## config.mk

```make
export PLATFORM = asap7
export DESIGN_NAME = vga_timing_gen_flat
export DESIGN_NICKNAME = d
export VERILOG_FILES = /design/src/rtl/vga_pkg.sv /design/src/rtl/vga_timing_gen_if.sv /design/src/rtl/vga_sync_delay.sv /design/src/rtl/vga_timing_gen.sv /design/src/flat_wrapper.sv
export SDC_FILE = /design/constraint.sdc
export NUM_CORES = 1
export LEC_CHECK = 0
export ABC_CLOCK_PERIOD_IN_PS = 790
export BUFFER_PORTS_ARGS = -buffer_cell BUFx2_ASAP7_75t_R
export CORE_ASPECT_RATIO = 1.1
export CORE_UTILIZATION = 30
export CORNER = TC
export CTS_CLUSTER_DIAMETER = 5
export DETAILED_ROUTE_END_ITERATION = 10
export GPL_ROUTABILITY_DRIVEN = 1
export PLACE_DENSITY = 0.59
export SYNTH_ARGS = -nofsm -noshare
export SYNTH_HDL_FRONTEND = slang
export SYNTH_SLANG_ARGS = --single-unit
```

## constraint.sdc

```tcl
# times in ps, capacitances in fF
create_clock -name clk -period 790 [get_ports clk]
set_input_delay 0 -clock clk [delete_from_list [all_inputs] [get_ports clk]]
set_output_delay 0 -clock clk [all_outputs]
set_load 1 [all_outputs]
```

## src/rtl/vga_pkg.sv

```systemverilog
// rtl/vga_pkg.sv - VESA 1024x768@60 timing constants and shared pixel types
package vga_pkg;

  localparam int VGA_H_ACTIVE   = 1024;
  localparam int VGA_H_FP       = 24;
  localparam int VGA_H_SYNC     = 136;
  localparam int VGA_H_BP       = 160;
  localparam int VGA_V_ACTIVE   = 768;
  localparam int VGA_V_FP       = 3;
  localparam int VGA_V_SYNC     = 6;
  localparam int VGA_V_BP       = 29;
  localparam logic VGA_SYNC_POL = 1'b0;
  localparam int VGA_SYNC_DELAY = 2;

  // Shared with the world-map scaler so both agree on the drawable area.
  localparam int SCREEN_MARGIN  = 128;
  localparam int WORLD_SCALE    = 6;

  localparam int COORD_W        = 12;
  localparam int COORD_LIMIT    = 1 << COORD_W;

  typedef logic [COORD_W-1:0] pixel_coord_t;

endpackage

```

## src/rtl/vga_timing_gen_if.sv

```systemverilog
// rtl/vga_timing_gen_if.sv - pixel enable in, coordinates and sync flags out
interface vga_timing_gen_if;
  import vga_pkg::*;

  logic         pix_en;
  pixel_coord_t pixel_column;
  pixel_coord_t pixel_row;
  logic         video_on;
  logic         horiz_sync;
  logic         vert_sync;
  logic         line_start;
  logic         frame_start;
  logic         video_on_d;
  logic         horiz_sync_d;
  logic         vert_sync_d;

  modport master (
    input  pix_en,
    output pixel_column, pixel_row, video_on, horiz_sync, vert_sync,
           line_start, frame_start, video_on_d, horiz_sync_d, vert_sync_d
  );

  modport slave (
    output pix_en,
    input  pixel_column, pixel_row, video_on, horiz_sync, vert_sync,
           line_start, frame_start, video_on_d, horiz_sync_d, vert_sync_d
  );

endinterface

```

## src/rtl/vga_sync_delay.sv

```systemverilog
// rtl/vga_sync_delay.sv - enabled N-stage shift register with per-bit reset value
module vga_sync_delay #(
  parameter int               WIDTH   = 3,
  parameter int               DEPTH   = 2,
  parameter logic [WIDTH-1:0] RST_VAL = '0
) (
  input  logic             clk,
  input  logic             reset_n,
  input  logic             i_en,
  input  logic [WIDTH-1:0] i_d,
  output logic [WIDTH-1:0] o_q
);

  generate
    if (DEPTH == 0) begin : g_bypass
      logic w_unused;
      assign w_unused = &{1'b0, clk, reset_n, i_en};
      assign o_q      = i_d;
    end else begin : g_pipe
      logic [WIDTH-1:0] r_stage [DEPTH];

      always_ff @(posedge clk or negedge reset_n) begin
        if (!reset_n) begin
          for (int i = 0; i < DEPTH; i++) r_stage[i] <= RST_VAL;
        end else if (i_en) begin
          r_stage[0] <= i_d;
          for (int i = 1; i < DEPTH; i++) r_stage[i] <= r_stage[i-1];
        end
      end

      assign o_q = r_stage[DEPTH-1];
    end
  endgenerate

endmodule

```

## src/rtl/vga_timing_gen.sv

```systemverilog
// rtl/vga_timing_gen.sv - pixel/line counters with registered sync, blank and pulse flags
module vga_timing_gen
  import vga_pkg::*;
#(
  parameter int   H_ACTIVE   = VGA_H_ACTIVE,
  parameter int   H_FP       = VGA_H_FP,
  parameter int   H_SYNC     = VGA_H_SYNC,
  parameter int   H_BP       = VGA_H_BP,
  parameter int   V_ACTIVE   = VGA_V_ACTIVE,
  parameter int   V_FP       = VGA_V_FP,
  parameter int   V_SYNC     = VGA_V_SYNC,
  parameter int   V_BP       = VGA_V_BP,
  parameter logic SYNC_POL   = VGA_SYNC_POL,
  parameter int   SYNC_DELAY = VGA_SYNC_DELAY
) (
  input logic               clk,
  input logic               reset_n,
  vga_timing_gen_if.master  vga
);

  localparam int H_TOTAL = H_ACTIVE + H_FP + H_SYNC + H_BP;
  localparam int V_TOTAL = V_ACTIVE + V_FP + V_SYNC + V_BP;

  localparam pixel_coord_t H_LAST   = pixel_coord_t'(H_TOTAL - 1);
  localparam pixel_coord_t V_LAST   = pixel_coord_t'(V_TOTAL - 1);
  localparam pixel_coord_t H_VIS    = pixel_coord_t'(H_ACTIVE);
  localparam pixel_coord_t V_VIS    = pixel_coord_t'(V_ACTIVE);
  localparam pixel_coord_t HS_START = pixel_coord_t'(H_ACTIVE + H_FP);
  localparam pixel_coord_t HS_END   = pixel_coord_t'(H_ACTIVE + H_FP + H_SYNC);
  localparam pixel_coord_t VS_START = pixel_coord_t'(V_ACTIVE + V_FP);
  localparam pixel_coord_t VS_END   = pixel_coord_t'(V_ACTIVE + V_FP + V_SYNC);

  generate
    if (H_TOTAL > COORD_LIMIT || V_TOTAL > COORD_LIMIT) begin : g_size_check
      $error("vga_timing_gen: H_TOTAL/V_TOTAL exceed the 12-bit coordinate range");
    end
    if (SYNC_DELAY < 0 || SYNC_DELAY > 7) begin : g_delay_check
      $error("vga_timing_gen: SYNC_DELAY must be 0..7");
    end
  endgenerate

  pixel_coord_t r_col, r_row;
  pixel_coord_t w_col_nxt, w_row_nxt;
  logic         w_col_wrap;
  logic         r_video_on, r_hsync, r_vsync, r_line_start, r_frame_start;
  logic         w_video_on_nxt, w_hsync_nxt, w_vsync_nxt, w_line_start_nxt, w_frame_start_nxt;
  logic [2:0]   w_delayed;

  // Flags decode the next count so they line up with the coordinates they describe.
  always_comb begin
    w_col_wrap = (r_col == H_LAST);
    w_col_nxt  = w_col_wrap ? '0 : r_col + pixel_coord_t'(1);
    w_row_nxt  = r_row;
    if (w_col_wrap) begin
      w_row_nxt = (r_row == V_LAST) ? '0 : r_row + pixel_coord_t'(1);
    end
    w_video_on_nxt    = (w_col_nxt < H_VIS) && (w_row_nxt < V_VIS);
    w_hsync_nxt       = ((w_col_nxt >= HS_START) && (w_col_nxt < HS_END)) ? SYNC_POL : ~SYNC_POL;
    w_vsync_nxt       = ((w_row_nxt >= VS_START) && (w_row_nxt < VS_END)) ? SYNC_POL : ~SYNC_POL;
    w_line_start_nxt  = (w_col_nxt == '0);
    w_frame_start_nxt = w_line_start_nxt && (w_row_nxt == '0);
  end

  always_ff @(posedge clk or negedge reset_n) begin
    if (!reset_n) begin
      r_col         <= H_LAST;
      r_row         <= V_LAST;
      r_video_on    <= 1'b0;
      r_hsync       <= ~SYNC_POL;
      r_vsync       <= ~SYNC_POL;
      r_line_start  <= 1'b0;
      r_frame_start <= 1'b0;
    end else if (vga.pix_en) begin
      r_col         <= w_col_nxt;
      r_row         <= w_row_nxt;
      r_video_on    <= w_video_on_nxt;
      r_hsync       <= w_hsync_nxt;
      r_vsync       <= w_vsync_nxt;
      r_line_start  <= w_line_start_nxt;
      r_frame_start <= w_frame_start_nxt;
    end
  end

  vga_sync_delay #(
    .WIDTH   (3),
    .DEPTH   (SYNC_DELAY),
    .RST_VAL ({1'b0, ~SYNC_POL, ~SYNC_POL})
  ) u_sync_delay (
    .clk     (clk),
    .reset_n (reset_n),
    .i_en    (vga.pix_en),
    .i_d     ({r_video_on, r_hsync, r_vsync}),
    .o_q     (w_delayed)
  );

  assign vga.pixel_column = r_col;
  assign vga.pixel_row    = r_row;
  assign vga.video_on     = r_video_on;
  assign vga.horiz_sync   = r_hsync;
  assign vga.vert_sync    = r_vsync;
  assign vga.line_start   = r_line_start;
  assign vga.frame_start  = r_frame_start;
  assign vga.video_on_d   = w_delayed[2];
  assign vga.horiz_sync_d = w_delayed[1];
  assign vga.vert_sync_d  = w_delayed[0];

endmodule
```

## src/flat_wrapper.sv

```systemverilog
// flat-port wrapper written by rule: the top's interface ports become plain ports
module vga_timing_gen_flat import vga_pkg::*;
#(
  parameter int   H_ACTIVE   = VGA_H_ACTIVE,
  parameter int   H_FP       = VGA_H_FP,
  parameter int   H_SYNC     = VGA_H_SYNC,
  parameter int   H_BP       = VGA_H_BP,
  parameter int   V_ACTIVE   = VGA_V_ACTIVE,
  parameter int   V_FP       = VGA_V_FP,
  parameter int   V_SYNC     = VGA_V_SYNC,
  parameter int   V_BP       = VGA_V_BP,
  parameter logic SYNC_POL   = VGA_SYNC_POL,
  parameter int   SYNC_DELAY = VGA_SYNC_DELAY
)
  (clk, reset_n, vga_pix_en, vga_pixel_column, vga_pixel_row, vga_video_on, vga_horiz_sync, vga_vert_sync, vga_line_start, vga_frame_start, vga_video_on_d, vga_horiz_sync_d, vga_vert_sync_d);
  vga_timing_gen_if vga_i ();
  input logic clk;
  input logic reset_n;
  input wire logic [$bits(vga_i.pix_en)-1:0] vga_pix_en;
  output wire logic [$bits(vga_i.pixel_column)-1:0] vga_pixel_column;
  output wire logic [$bits(vga_i.pixel_row)-1:0] vga_pixel_row;
  output wire logic [$bits(vga_i.video_on)-1:0] vga_video_on;
  output wire logic [$bits(vga_i.horiz_sync)-1:0] vga_horiz_sync;
  output wire logic [$bits(vga_i.vert_sync)-1:0] vga_vert_sync;
  output wire logic [$bits(vga_i.line_start)-1:0] vga_line_start;
  output wire logic [$bits(vga_i.frame_start)-1:0] vga_frame_start;
  output wire logic [$bits(vga_i.video_on_d)-1:0] vga_video_on_d;
  output wire logic [$bits(vga_i.horiz_sync_d)-1:0] vga_horiz_sync_d;
  output wire logic [$bits(vga_i.vert_sync_d)-1:0] vga_vert_sync_d;
  assign vga_i.pix_en = vga_pix_en;
  assign vga_pixel_column = vga_i.pixel_column;
  assign vga_pixel_row = vga_i.pixel_row;
  assign vga_video_on = vga_i.video_on;
  assign vga_horiz_sync = vga_i.horiz_sync;
  assign vga_vert_sync = vga_i.vert_sync;
  assign vga_line_start = vga_i.line_start;
  assign vga_frame_start = vga_i.frame_start;
  assign vga_video_on_d = vga_i.video_on_d;
  assign vga_horiz_sync_d = vga_i.horiz_sync_d;
  assign vga_vert_sync_d = vga_i.vert_sync_d;
  vga_timing_gen #(.H_ACTIVE(H_ACTIVE), .H_FP(H_FP), .H_SYNC(H_SYNC), .H_BP(H_BP), .V_ACTIVE(V_ACTIVE), .V_FP(V_FP), .V_SYNC(V_SYNC), .V_BP(V_BP), .SYNC_POL(SYNC_POL), .SYNC_DELAY(SYNC_DELAY)) u_core (.clk(clk), .reset_n(reset_n), .vga(vga_i));
endmodule
```

## Yosys cells after proc, flatten, opt, wreduce, memory -nomap -nowiden

Index checks and enable logic that the tools add are counted.

- Output and inout port bits: 32
- Bits in registers: 35
- Bits of input ports: 3

- Add/subtract/negate cells: 2
- Reductions and logical operators: 6
- Equal/unequal tests: 2
- Mux-type cells: 5
- Magnitude comparators: 6

Operators by type and width:

| kind | number |
|---|---|
| 12-bit 2-to-1 mux | 3 |
| 12-bit by 1-bit adder with 12-bit output (second input constant) | 2 |
| 12-bit logical NOT | 2 |
| 12-bit by 10-bit < comparator with 1-bit output (second input constant) | 2 |
| 12-bit by 11-bit < comparator with 1-bit output (second input constant) | 2 |
| 12-bit by 10-bit equality test with 1-bit output (second input constant) | 1 |
| 12-bit by 11-bit equality test with 1-bit output (second input constant) | 1 |
| 12-bit by 10-bit greater-or-equal comparator with 1-bit output (second input constant) | 1 |
| 12-bit by 11-bit greater-or-equal comparator with 1-bit output (second input constant) | 1 |
| 1-bit logical AND | 4 |
| 1-bit 2-to-1 mux | 2 |

## Logic depth before layout (Yosys ltp)

Gate-level depths: netlist of the first run.

- Word-level depth: 6
- Depth in mapped cells: 8

## Hierarchy

Synthesis of the first run repeated with hierarchy kept, for this count alone.

- Cell total of the unflattened synthesis: 236
- Area, all modules: 31.886 µm²

By module, submodules not included:

| module | times used | area each (µm²) | cells each |
|---|---|---|---|
| vga_timing_gen | 1 | 27.789 | 210 |
| vga_sync_delay | 1 | 4.097 | 26 |

## Worst setup path after synthesis of the first run

Ideal clock, no wire load.

- Kind: reg-to-reg
- Start point: reg u_core.r_col[7], in the netlist u_core.vga.pixel_column[7]
- End point: reg u_core.r_frame_start, in the netlist u_core.vga.frame_start
- Slack: 477.5 ps
- Buffers on the path: 2
- Arrival: 289.5 ps
- Stages on the path, launching flop included: 9
- Cells stage by stage: DFFASRHQNx1 -> AND3x1 -> AND4x1 -> BUFx3 -> AND4x1 -> BUFx6f -> OA211x2 -> OA21x2 -> AO32x1

- Cells in the longest elaborated chain, start to end: 4
- Elaborated cells on any way between the ends: 7

Ends and longest elaborated chain:

| item | RTL line | RTL |
|---|---|---|
| start, declared | vga_timing_gen.sv:42 | `pixel_coord_t r_col, r_row;` |
| start signal, assigned | vga_timing_gen.sv:74 | `r_col <= w_col_nxt;` |
| 12-bit by 1-bit adder with 12-bit output or 12-bit by 11-bit equality test with 1-bit output (tied branches) | vga_timing_gen.sv:52, vga_timing_gen.sv:51 |  |
| 12-bit 2-to-1 mux, on equally long branches | vga_timing_gen.sv:52, vga_timing_gen.sv:54 |  |
| 12-bit logical NOT, on equally long branches | vga_timing_gen.sv:60, vga_timing_gen.sv:61 |  |
| 1-bit logical AND (*) | vga_timing_gen.sv:61 | `w_frame_start_nxt = w_line_start_nxt && (w_row_nxt == '0);` |
| end signal, assigned | vga_timing_gen.sv:80 | `r_frame_start <= w_frame_start_nxt;` |
| end, declared | vga_timing_gen.sv:45 | `logic r_video_on, r_hsync, r_vsync, r_line_start, r_frame_start;` |

Mark *: on every way between the ends. The rest lies on a longest branch, timed or not.
A chain may end at the register's enable or synchronous reset.

## Worst setup path after layout of the first run

- Start point: reg u_core.r_col[2], in the netlist u_core.vga.pixel_column[2]
- End point: reg u_core.r_frame_start, in the netlist u_core.vga.frame_start

The elaborated chain is that of the path after synthesis.

==> impl_metrics.env, run 1 <==
export IMPL_dieArea_um2=150
export IMPL_finalMaxSlewViolations=0
export IMPL_finalSetupTns_ps=0
export IMPL_tightestPinTransition_ps=163
export IMPL_seqPwrFrac=0.455
export IMPL_die_h_um=12.7
export IMPL_cts_buffers=5
export IMPL_die_w_um=11.8
export IMPL_cts_buffer_depth=2
export IMPL_synth_cells_most_frequent="35 x DFFASRHQNx1, 28 x INVx1, 15 x XNOR2x2, 14 x AO21x1"
export IMPL_area_growth_pct=19.8
export IMPL_worst_skew_pair_late_latency_ps=54
export IMPL_synth_simple_gate_area_share=0.251
export IMPL_m4_usage=0.0194
export IMPL_crit_chain="OR5x2 > NOR2x2 > AND4x1 > OA211x2 > OA21x2 > AO32x1"
export IMPL_grt_util_m3=0.115
export IMPL_first_iter_violations=44
export IMPL_synth_area_leaders="DFFASRHQNx1 42%, XNOR2x2 7.6%, AND4x1 4.2%"
export IMPL_slowest_stage="DFFASRHQNx1"
export IMPL_ys_warn_count=1
export IMPL_pwr_share_clk=0.238
export IMPL_worstPathMaxFanout=13
export IMPL_synth_comb_area_leader="simple AND/OR/NAND/NOR gates"
export IMPL_cts_tree="done"
export IMPL_synth_top_area_cell="DFFASRHQNx1"
export IMPL_fin_ws_ps=420
export IMPL_clock_sinks=35
export IMPL_period_needed_ps=370
export IMPL_synth_top_area_frac=0.421
export IMPL_syn_avg_cell_area_um2=0.139
export IMPL_worstPathRequired_ps=825
export IMPL_post_drt_via_cell_ratio=6.14
export IMPL_slowest_delay_ps=78
export IMPL_leakagePower_uw=0.0285
export IMPL_timing_rr_start="u_core.vga.pixel_column[2]"
export IMPL_syn_area_um2=31.5
export IMPL_synthAdderAreaFrac=0
export IMPL_synth_seq_area_share=0.421
export IMPL_synth_compound_area_frac=0.169
export IMPL_async_flop_share=1.00
export IMPL_rsz0062_at_grt="no"
export IMPL_pwr_share_comb=0.307
export IMPL_row_count=39
export IMPL_remaining_drc_errors=0
export IMPL_place_congestion=0.512
export IMPL_io_buffers=34
export IMPL_synth_xor_area_frac=0.0764
export IMPL_start_kind="flop"
export IMPL_ys_seq_elements=35
export IMPL_dr_pass1_iters=4
export IMPL_final_cells=372
export IMPL_place_inst=361
export IMPL_grt_overflow=0
export IMPL_min_period_over_period=0.468
export IMPL_groute_usage_overall=0.0557
export IMPL_holdWs_ps=2.07
export IMPL_ant_nets=0
export IMPL_critPathKind="flop to flop"
export IMPL_ir_worst_vdd_mv=0.994
export IMPL_p_sw_uw=47.8
export IMPL_start_util=0.308
export IMPL_grt_pass1_wl_um=1090
export IMPL_fmax_mhz=2710
export IMPL_ios=35
export IMPL_outcome="complete, no violations"
export IMPL_pre_cts_ws_ps=428
export IMPL_core_area_um2=102
export IMPL_dpl_hpwl_um=461
export IMPL_cts_htree_levels=2
export IMPL_avgRoutedWirePerCell_um=1.74
export IMPL_worstHoldPathType="input pin to async pin"
export IMPL_clkTransAtPathRegs_ps=36
export IMPL_gr_usage_m2=0.126
export IMPL_final_core_util=0.369
export IMPL_drive_gt1_frac=0.347
export IMPL_syn_inst=226
export IMPL_cts_hold_buf=3
export IMPL_yosysMostFrequentCell="DFFASRHQNx1"
export IMPL_grt_pass1_vias=2188
export IMPL_root_buffer="BUFx2"
export IMPL_intPower_uw=86.9
export IMPL_cts_setup_buffers=0
export IMPL_vias=2283
export IMPL_setup_violations=0
export IMPL_drt_total_wl_um=646
export IMPL_powerDensity_mw_per_mm2=3570
export IMPL_ctsResizeCount=0
export IMPL_grt_max_degree=28
export IMPL_antenna_cells=0
export IMPL_arrival_ps=404
export IMPL_maxSlewHeadroom=0.489
export IMPL_clock_skew_ps=5.25
export IMPL_synth_ff_type="DFFASRHQNx1"
export IMPL_layout_nets=296
export IMPL_p_sw_frac=0.355
export IMPL_yosysUniqueCellTypes=31
export IMPL_hold_viol_final=0
export IMPL_drv_cap=0
export IMPL_endpoint_kind="flop"
export IMPL_nFillCells=539
export IMPL_grt_busiest_layer="M2"
export IMPL_startpoint="u_core.vga.pixel_column[2]"
cell usage in the layout, fill, tap and decap left out:
cell type    count
NAND2x1         13
OR5x2            1
NOR2x1           8
AND2x2           8
OR2x2            4
XNOR2x2         15
OAI21x1          5
OA22x2           1
NOR2x2           1
AO221x1          1
DFFASRHQNx1     35
AND4x1          13
AND3x1          10
OR5x1            3
OR4x1            7
OA31x2           3
AOI21x1          3
INVx2            6
AND5x1           3
OA21x2          11
AO32x1           2
BUFx2           43
OA211x2          6
OR3x1           11
BUFx10           1
AO21x1          14
TIEHIx1         35
OR2x6            1
INVx4            1
INVx1           28
AOI211x1         1
worst paths after layout:
kind | to | depth (start not counted) | slack, ps
max in group asynchronous | u_core.vga.pixel_column[11] | 4 | 702
setup / recovery | u_core.vga.frame_start | 6 | 420
hold reg to reg | u_core.vga.horiz_sync | 1 | 56
min in group clk | u_core.vga.pixel_column[0] | 2 | 4
setup reg to reg | u_core.vga.frame_start | 6 | 420
hold / removal | u_core.vga.pixel_row[0] | 3 | 2
through the flow:
step                area (um^2)  total power, uW
CTS                        37.7              136
global route               37.7              141
floorplan                  33.0             93.7
global placement           36.8              104
detailed placement         36.8              104
finish                     37.7              135
state kept, by name (all words and copies together) (netlist names):
register	flops
u_core.vga.horiz_sync	1
u_core.u_sync_delay.o_q	3
u_core.vga.pixel_column	12
u_core.vga.vert_sync	1
u_core.vga.frame_start	1
u_core.vga.line_start	1
u_core.vga.pixel_row	12
u_core.vga.video_on	1
u_core.u_sync_delay.g_pipe.r_stage	3
cells by family after synthesis:
family | count (synthesis)
and+or+nand+nor | 83
xor gates and xnor gates | 15
other | 1
DFF | 35
buffers and inverters | 45
AOI/OAI and AO/OA | 47
power groups by stage:
stage	Sequential (uW)	Clock (uW)	Combinational, uW
6_report	61.3	32.1	41.4
5_1_grt	62.1	34.5	44.5
3_5_place_dp	62.9	0	41.4
3_3_place_gp	62.5	0	41.4
2_1_floorplan	59.6	0	34.1
4_1_cts	61.4	32.9	42.0
per-layer routing:
layer  vias to the layer above  routed length [um]
M7                           -                   0
M6                           0                   0
M5                           0                  12
M4                          23                  48
M3                         103                 323
M2                        1281                 262
M1                         876                   -
critical path: cells and delay by family, from the launching register on:
kind	cells	cell delay, ps
AND/OR/NAND/NOR	3	179
AO/OA/AOI/OAI	3	91
flip-flops	1	78
area by class of cell:
class                           instances  area (um^2)  area share
Timing Repair Buffer                   37         2.70      0.0715
Inverter                               34         1.57      0.0417
Multi-Input combinational cell        145         15.7       0.415
Clock buffer                            7        0.642      0.0170
Tie cell                               35         1.53      0.0406
Tap cell                               78         2.27      0.0603
Sequential cell                        35         13.3       0.352
Clock inverter                          1       0.0875     0.00232
(Power assumes the default switching activity.)
==> run 2, diff against run 1 <==
--- a/config.mk
+++ b/config.mk
@@ -5,7 +5,7 @@
 export SDC_FILE = /design/constraint.sdc
 export NUM_CORES = 1
 export LEC_CHECK = 0
-export ABC_CLOCK_PERIOD_IN_PS = 790
+export ABC_CLOCK_PERIOD_IN_PS = 330
 export BUFFER_PORTS_ARGS = -buffer_cell BUFx2_ASAP7_75t_R
 export CORE_ASPECT_RATIO = 1.1
 export CORE_UTILIZATION = 30
@@ -13,7 +13,7 @@
 export CTS_CLUSTER_DIAMETER = 5
 export DETAILED_ROUTE_END_ITERATION = 10
 export GPL_ROUTABILITY_DRIVEN = 1
-export PLACE_DENSITY = 0.59
+export PLACE_DENSITY = 0.61
 export SYNTH_ARGS = -nofsm -noshare
 export SYNTH_HDL_FRONTEND = slang
 export SYNTH_SLANG_ARGS = --single-unit
==> constraint.sdc (replaced) <==
# times in ps, capacitances in fF
create_clock -name clk -period 330 [get_ports clk]
set_input_delay 0 -clock clk [delete_from_list [all_inputs] [get_ports clk]]
set_output_delay 0 -clock clk [all_outputs]
set_load 1 [all_outputs]
==> run 2 against run 1 <==
Power grew to 2.6 times the previous value. Sequential cell count stayed put. Sequential share of layout area is 1.9 points lower. Final area is 5.8% higher. Sequential power is 120% higher. Final cell count is 6.5% higher. Utilization is 2.1 points higher. Non-clock buffer count is 24 higher. First-iteration DRC count is 16% higher. Maximum frequency is 16% higher. Worst setup slack worse by 410 ps.
==> impl_metrics.env, run 2 (synthesized netlist as in run 1, its figures left out) <==
export IMPL_outcome="complete, no violations"
export IMPL_start_kind="flop"
export IMPL_die_h_um=12.7
export IMPL_slowest_stage="DFFASRHQNx1"
export IMPL_grt_max_degree=21
export IMPL_avgRoutedWirePerCell_um=1.68
export IMPL_cts_buffers=5
export IMPL_leakagePower_uw=0.0323
export IMPL_ir_worst_vdd_mv=3.03
export IMPL_tightestPinTransition_ps=125
export IMPL_place_area_um2=38.7
export IMPL_design_area_um2=39.9
export IMPL_dpl_hpwl_um=506
export IMPL_worstPathRequired_ps=368
export IMPL_drv_cap=0
export IMPL_root_buffer="BUFx2"
export IMPL_critPathKind="flop to flop"
export IMPL_grt_overflow=0
export IMPL_dieArea_um2=150
export IMPL_start_util=0.308
export IMPL_worstPathMaxFanout=8
export IMPL_grt_pass1_vias=2222
export IMPL_arrival_ps=357
export IMPL_final_cells=396
export IMPL_setup_violations=0
export IMPL_cts_tree="done"
export IMPL_first_iter_violations=51
export IMPL_drive_gt1_frac=0.399
export IMPL_worst_skew_pair_late_latency_ps=53
export IMPL_layout_nets=320
export IMPL_critPathTopFamily="simple AND/OR/NAND/NOR gates"
export IMPL_vias=2385
export IMPL_io_buffers=34
export IMPL_clock_skew_ps=5.18
export IMPL_powerDensity_mw_per_mm2=8780
export IMPL_place_inst=383
export IMPL_min_period_over_period=0.967
export IMPL_period_needed_ps=319
export IMPL_maxSlewHeadroom=0.609
export IMPL_groute_usage_overall=0.0548
export IMPL_clock_sinks=35
export IMPL_cts_buffer_depth=2
export IMPL_remaining_drc_errors=0
export IMPL_crit_chain="OR2x2 > OR5x2 > OR5x1 > OAI21x1 > AND4x1 > AO21x1"
export IMPL_nFillCells=536
export IMPL_area_growth_pct=26.7
export IMPL_endpoint_kind="flop"
export IMPL_final_cell_mix="43 x BUFx2, 35 x DFFASRHQNx1, 35 x TIEHIx1"
export IMPL_antenna_cells=0
export IMPL_clkTransAtPathRegs_ps=35
export IMPL_path_buf_inv=0
export IMPL_die_w_um=11.8
export IMPL_cts_htree_levels=2
export IMPL_ios=35
export IMPL_post_drt_via_cell_ratio=6.02
export IMPL_grt_pass1_wl_um=1070
export IMPL_slowest_delay_ps=80
export IMPL_place_congestion=0.552
export IMPL_finalSetupTns_ps=0
export IMPL_core_area_um2=102
export IMPL_row_count=39
export IMPL_worstHoldPathType="input pin to async pin"
export IMPL_ant_nets=0
export IMPL_hold_viol_final=0
export IMPL_rsz0062_at_grt="no"
export IMPL_finalMaxSlewViolations=0
export IMPL_fmax_mhz=3130
export IMPL_final_common_cell="BUFx2"
export IMPL_dr_pass1_iters=3
export IMPL_drt_total_wl_um=665
## run 2: report_power, final
group          switching (uW)  internal, uW  leakage [uW]
clock network            43.8          39.4      0.000964
logic                    60.9          69.2        0.0251
registers                14.2           123       0.00630
## run 2: layout make-up
class	instances	area, um^2	area share
tap	78	2.27	0.0570
multi-input combinational	145	15.7	0.393
timing repair buffer	61	4.78	0.120
sequential	35	13.3	0.332
inverter	34	1.57	0.0394
tie	35	1.53	0.0383
clock inverter	1	0.0729	0.00183
clock buffer	7	0.744	0.0186
## run 2: worst paths after layout
kind,cells after the start,to,startpoint,slack [ps]
max,6,u_core.vga.video_on,u_core.vga.pixel_column[8],11
min,3,u_core.vga.pixel_row[2],reset_n,6
max reg2reg,6,u_core.vga.video_on,u_core.vga.pixel_column[8],11
min reg2reg,1,u_core.vga.horiz_sync,u_core.vga.horiz_sync,57
max in group asynchronous,4,u_core.vga.pixel_column[6],reset_n,234
min in group clk,4,u_core.u_sync_delay.o_q[0],vga_pix_en,9
## run 2: repair_timing
item                                    4_1_cts  5_1_grt
hold buffers                                  4        0
setup buffers                                 0        1
gates resized for setup                       0        1
hold endpoints to repair                     19        0
endpoints found under the setup margin        0        3
## run 2: metal layers
layer | track usage | up-vias | routed length (um) | share of wire
M1 | - | 924 | - | -
M2 | 0.124 | 1324 | 275 | 0.41
M3 | 0.111 | 115 | 320 | 0.48
M4 | 0.0199 | 22 | 53 | 0.080
M5 | 0.0123 | 0 | 15 | 0.023
M6 | 0 | 0 | 0 | 0
M7 | 0 | - | 0 | 0
## run 2: per-stage QoR
stage / worst slack [ps] / power (uW) / util / hold WS, ps
6_report: 10.8 / 350 / 0.390 / 5.70
5_1_grt: 1.18 / 366 / 0.390 / 6.71
4_1_cts: 3.19 / 351 / 0.389 / 6.28
3_5_place_dp: 9.10 / 268 / 0.378 / 38.9
3_3_place_gp: 11.3 / 267 / 0.378 / 38.0
2_1_floorplan: 17.5 / 224 / - / -26.7
## run 2: worst reg2reg max path: stages, from the launching register on
cell and delay, ps:
DFFASRHQNx1 80, OR2x2 31, OR5x2 68, OR5x1 55, OAI21x1 16, AND4x1 36
AO21x1 18
==> run 3, diff against run 2 <==
--- a/config.mk
+++ b/config.mk
@@ -5,7 +5,7 @@
 export SDC_FILE = /design/constraint.sdc
 export NUM_CORES = 1
 export LEC_CHECK = 0
-export ABC_CLOCK_PERIOD_IN_PS = 330
+export ABC_CLOCK_PERIOD_IN_PS = 400
 export BUFFER_PORTS_ARGS = -buffer_cell BUFx2_ASAP7_75t_R
 export CORE_ASPECT_RATIO = 1.1
 export CORE_UTILIZATION = 30
@@ -13,7 +13,7 @@
 export CTS_CLUSTER_DIAMETER = 5
 export DETAILED_ROUTE_END_ITERATION = 10
 export GPL_ROUTABILITY_DRIVEN = 1
-export PLACE_DENSITY = 0.61
+export PLACE_DENSITY = 0.59
 export SYNTH_ARGS = -nofsm -noshare
 export SYNTH_HDL_FRONTEND = slang
 export SYNTH_SLANG_ARGS = --single-unit
==> constraint.sdc (replaced) <==
# times in ps, capacitances in fF
create_clock -name clk -period 400 [get_ports clk]
set_input_delay 0 -clock clk [delete_from_list [all_inputs] [get_ports clk]]
set_output_delay 0 -clock clk [all_outputs]
set_load 1 [all_outputs]
==> run 3 against run 2 <==
Sequential cell count did not move. Non-clock buffer count fell by 22. Maximum frequency fell by 13%. Global-route usage fell by 0.19 points. Via count fell by 3.0%. Largest cell class unchanged. Largest power group unchanged.
==> impl_metrics.env, run 3 (synthesized netlist as in run 1, its figures left out) <==
export IMPL_final_core_util=0.369
export IMPL_seqPwrFrac=0.467
export IMPL_p_sw_uw=96.2
export IMPL_ctsResizeCount=0
export IMPL_grt_max_degree=28
export IMPL_cts_tree="done"
export IMPL_fmax_mhz=2720
export IMPL_intPower_uw=162
export IMPL_crit_chain="OR5x2 > NOR2x2 > AND4x1 > OA211x2 > OA21x2 > AO32x1"
export IMPL_final_common_cell="BUFx2"
export IMPL_post_drt_via_cell_ratio=6.18
export IMPL_hold_viol_final=0
export IMPL_die_w_um=11.8
export IMPL_worst_skew_pair_late_latency_ps=54
export IMPL_wl_m3_um=300
export IMPL_nFillCells=544
export IMPL_worstPathMaxFanout=13
export IMPL_setup_violations=0
export IMPL_cts_buffers=5
export IMPL_die_h_um=12.7
export IMPL_path_buf_inv=0
export IMPL_finalSetupTns_ps=0
export IMPL_critPathTopFamily="simple AND/OR/NAND/NOR gates"
export IMPL_slowest_delay_ps=83
export IMPL_grt_overflow=0
export IMPL_vias=2313
export IMPL_clkTransAtPathRegs_ps=37
export IMPL_report_power_total_uw=258
export IMPL_layout_nets=298
export IMPL_m4_length_um=67
export IMPL_first_iter_violations=42
export IMPL_cts_buffer_depth=2
export IMPL_outcome="complete, no violations"
export IMPL_slowest_stage="DFFASRHQNx1"
export IMPL_start_util=0.308
export IMPL_antenna_cells=0
export IMPL_pwr_share_clk=0.210
export IMPL_start_kind="flop"
export IMPL_ir_worst_vdd_mv=1.97
export IMPL_row_count=39
export IMPL_area_growth_pct=19.9
export IMPL_dr_pass1_iters=3
export IMPL_critPathKind="flop to flop"
export IMPL_ios=35
export IMPL_drive_gt1_frac=0.351
export IMPL_drt_total_wl_um=634
export IMPL_pwr_share_comb=0.323
export IMPL_grt_pass1_vias=2078
export IMPL_finalMaxSlewViolations=0
export IMPL_maxSlewHeadroom=0.615
export IMPL_rsz0062_at_grt="no"
export IMPL_leakagePower_uw=0.0285
export IMPL_root_buffer="BUFx2"
export IMPL_groute_usage_overall=0.0529
export IMPL_core_area_um2=102
export IMPL_ant_nets=0
export IMPL_drv_cap=0
export IMPL_cts_htree_levels=2
export IMPL_holdWs_ps=2.10
export IMPL_final_cell_mix="42 x BUFx2, 35 x DFFASRHQNx1, 35 x TIEHIx1"
export IMPL_avgRoutedWirePerCell_um=1.70
export IMPL_dpl_hpwl_um=464
export IMPL_powerDensity_mw_per_mm2=6820
export IMPL_endpoint_kind="flop"
export IMPL_clock_skew_ps=5.62
export IMPL_p_sw_frac=0.373
export IMPL_tightestPinTransition_ps=123
export IMPL_remaining_drc_errors=0
export IMPL_arrival_ps=403
export IMPL_wl_m2_um=251
export IMPL_dieArea_um2=150
export IMPL_worstPathRequired_ps=436
export IMPL_period_needed_ps=367
export IMPL_clock_sinks=35
export IMPL_min_period_over_period=0.918
export IMPL_place_congestion=0.535
export IMPL_grt_pass1_wl_um=1030
export IMPL_worstHoldPathType="input pin to async pin"
export IMPL_io_buffers=34
==> run 3: changes by cell type in the layout (fill, tap and decap cells not counted), sizes merged <==
cell / change
INV: +2
BUF: -24
==> run 3: layout make-up <==
type                            count  area, um^2  area share
Sequential cell                    35        13.3       0.351
Inverter                           34        1.57      0.0417
Timing Repair Buffer               39        2.87      0.0760
Tap cell                           78        2.27      0.0602
Multi-Input combinational cell    145        15.7       0.415
Clock inverter                      3       0.233     0.00618
Tie cell                           35        1.53      0.0405
Clock buffer                        5       0.365     0.00965
==> run 3: through the flow <==
| step | cell area, um^2 | cells | setup slack [ps] |
|---|---|---|---|
| finish | 37.8 | 374 | 32.7 |
| global route | 37.8 | 374 | 21.9 |
| CTS | 37.8 | 374 | 36.0 |
| detailed placement | 37.0 | 363 | 42.3 |
| global placement | 37.0 | 363 | 49.3 |
| floorplan | 33.0 | 260 | 87.5 |
==> run 3: tightest hold or removal path, cell delays in order <==
cell and delay [ps]:
BUFx2 13, BUFx2 15, BUFx2 52
==> run 3: repair_timing <==
item | 4_1_cts | 5_1_grt
endpoints found under the hold margin | 16 | 0
hold buffers | 3 | 0
setup buffers | 0 | 0
==> run 3: power by group through the flow <==
| stage | Combinational [uW] | Clock (uW) | Sequential [uW] |
|---|---|---|---|
| 2_1_floorplan | 67.3 | 0 | 118 |
| 3_3_place_gp | 83.7 | 0 | 123 |
| 3_5_place_dp | 83.5 | 0 | 123 |
| 4_1_cts | 84.5 | 55.8 | 120 |
| 5_1_grt | 89.1 | 59.0 | 122 |
| 6_report | 83.3 | 54.2 | 120 |
==> run 3: metal layers <==
layer	track usage	part of all wire
M7	0	0
M3	0.103	0.47
M5	0.0112	0.022
M4	0.0210	0.11
M2	0.125	0.40
M6	0	0
==> run 3: final timing paths <==
| path | cells after the start | slack (ps) | to | from |
|---|---|---|---|---|
| worst max-delay path | 6 | 33 | u_core.vga.frame_start | u_core.vga.pixel_column[0] |
| worst min-delay path | 3 | 2 | u_core.vga.pixel_column[5] | reset_n |
| worst max register to register | 6 | 33 | u_core.vga.frame_start | u_core.vga.pixel_column[0] |
| worst min register to register | 1 | 56 | u_core.vga.horiz_sync | u_core.vga.horiz_sync |
| max in group asynchronous | 4 | 309 | u_core.vga.pixel_row[11] | reset_n |
| min in group clk | 2 | 4 | u_core.vga.pixel_column[0] | vga_pix_en |
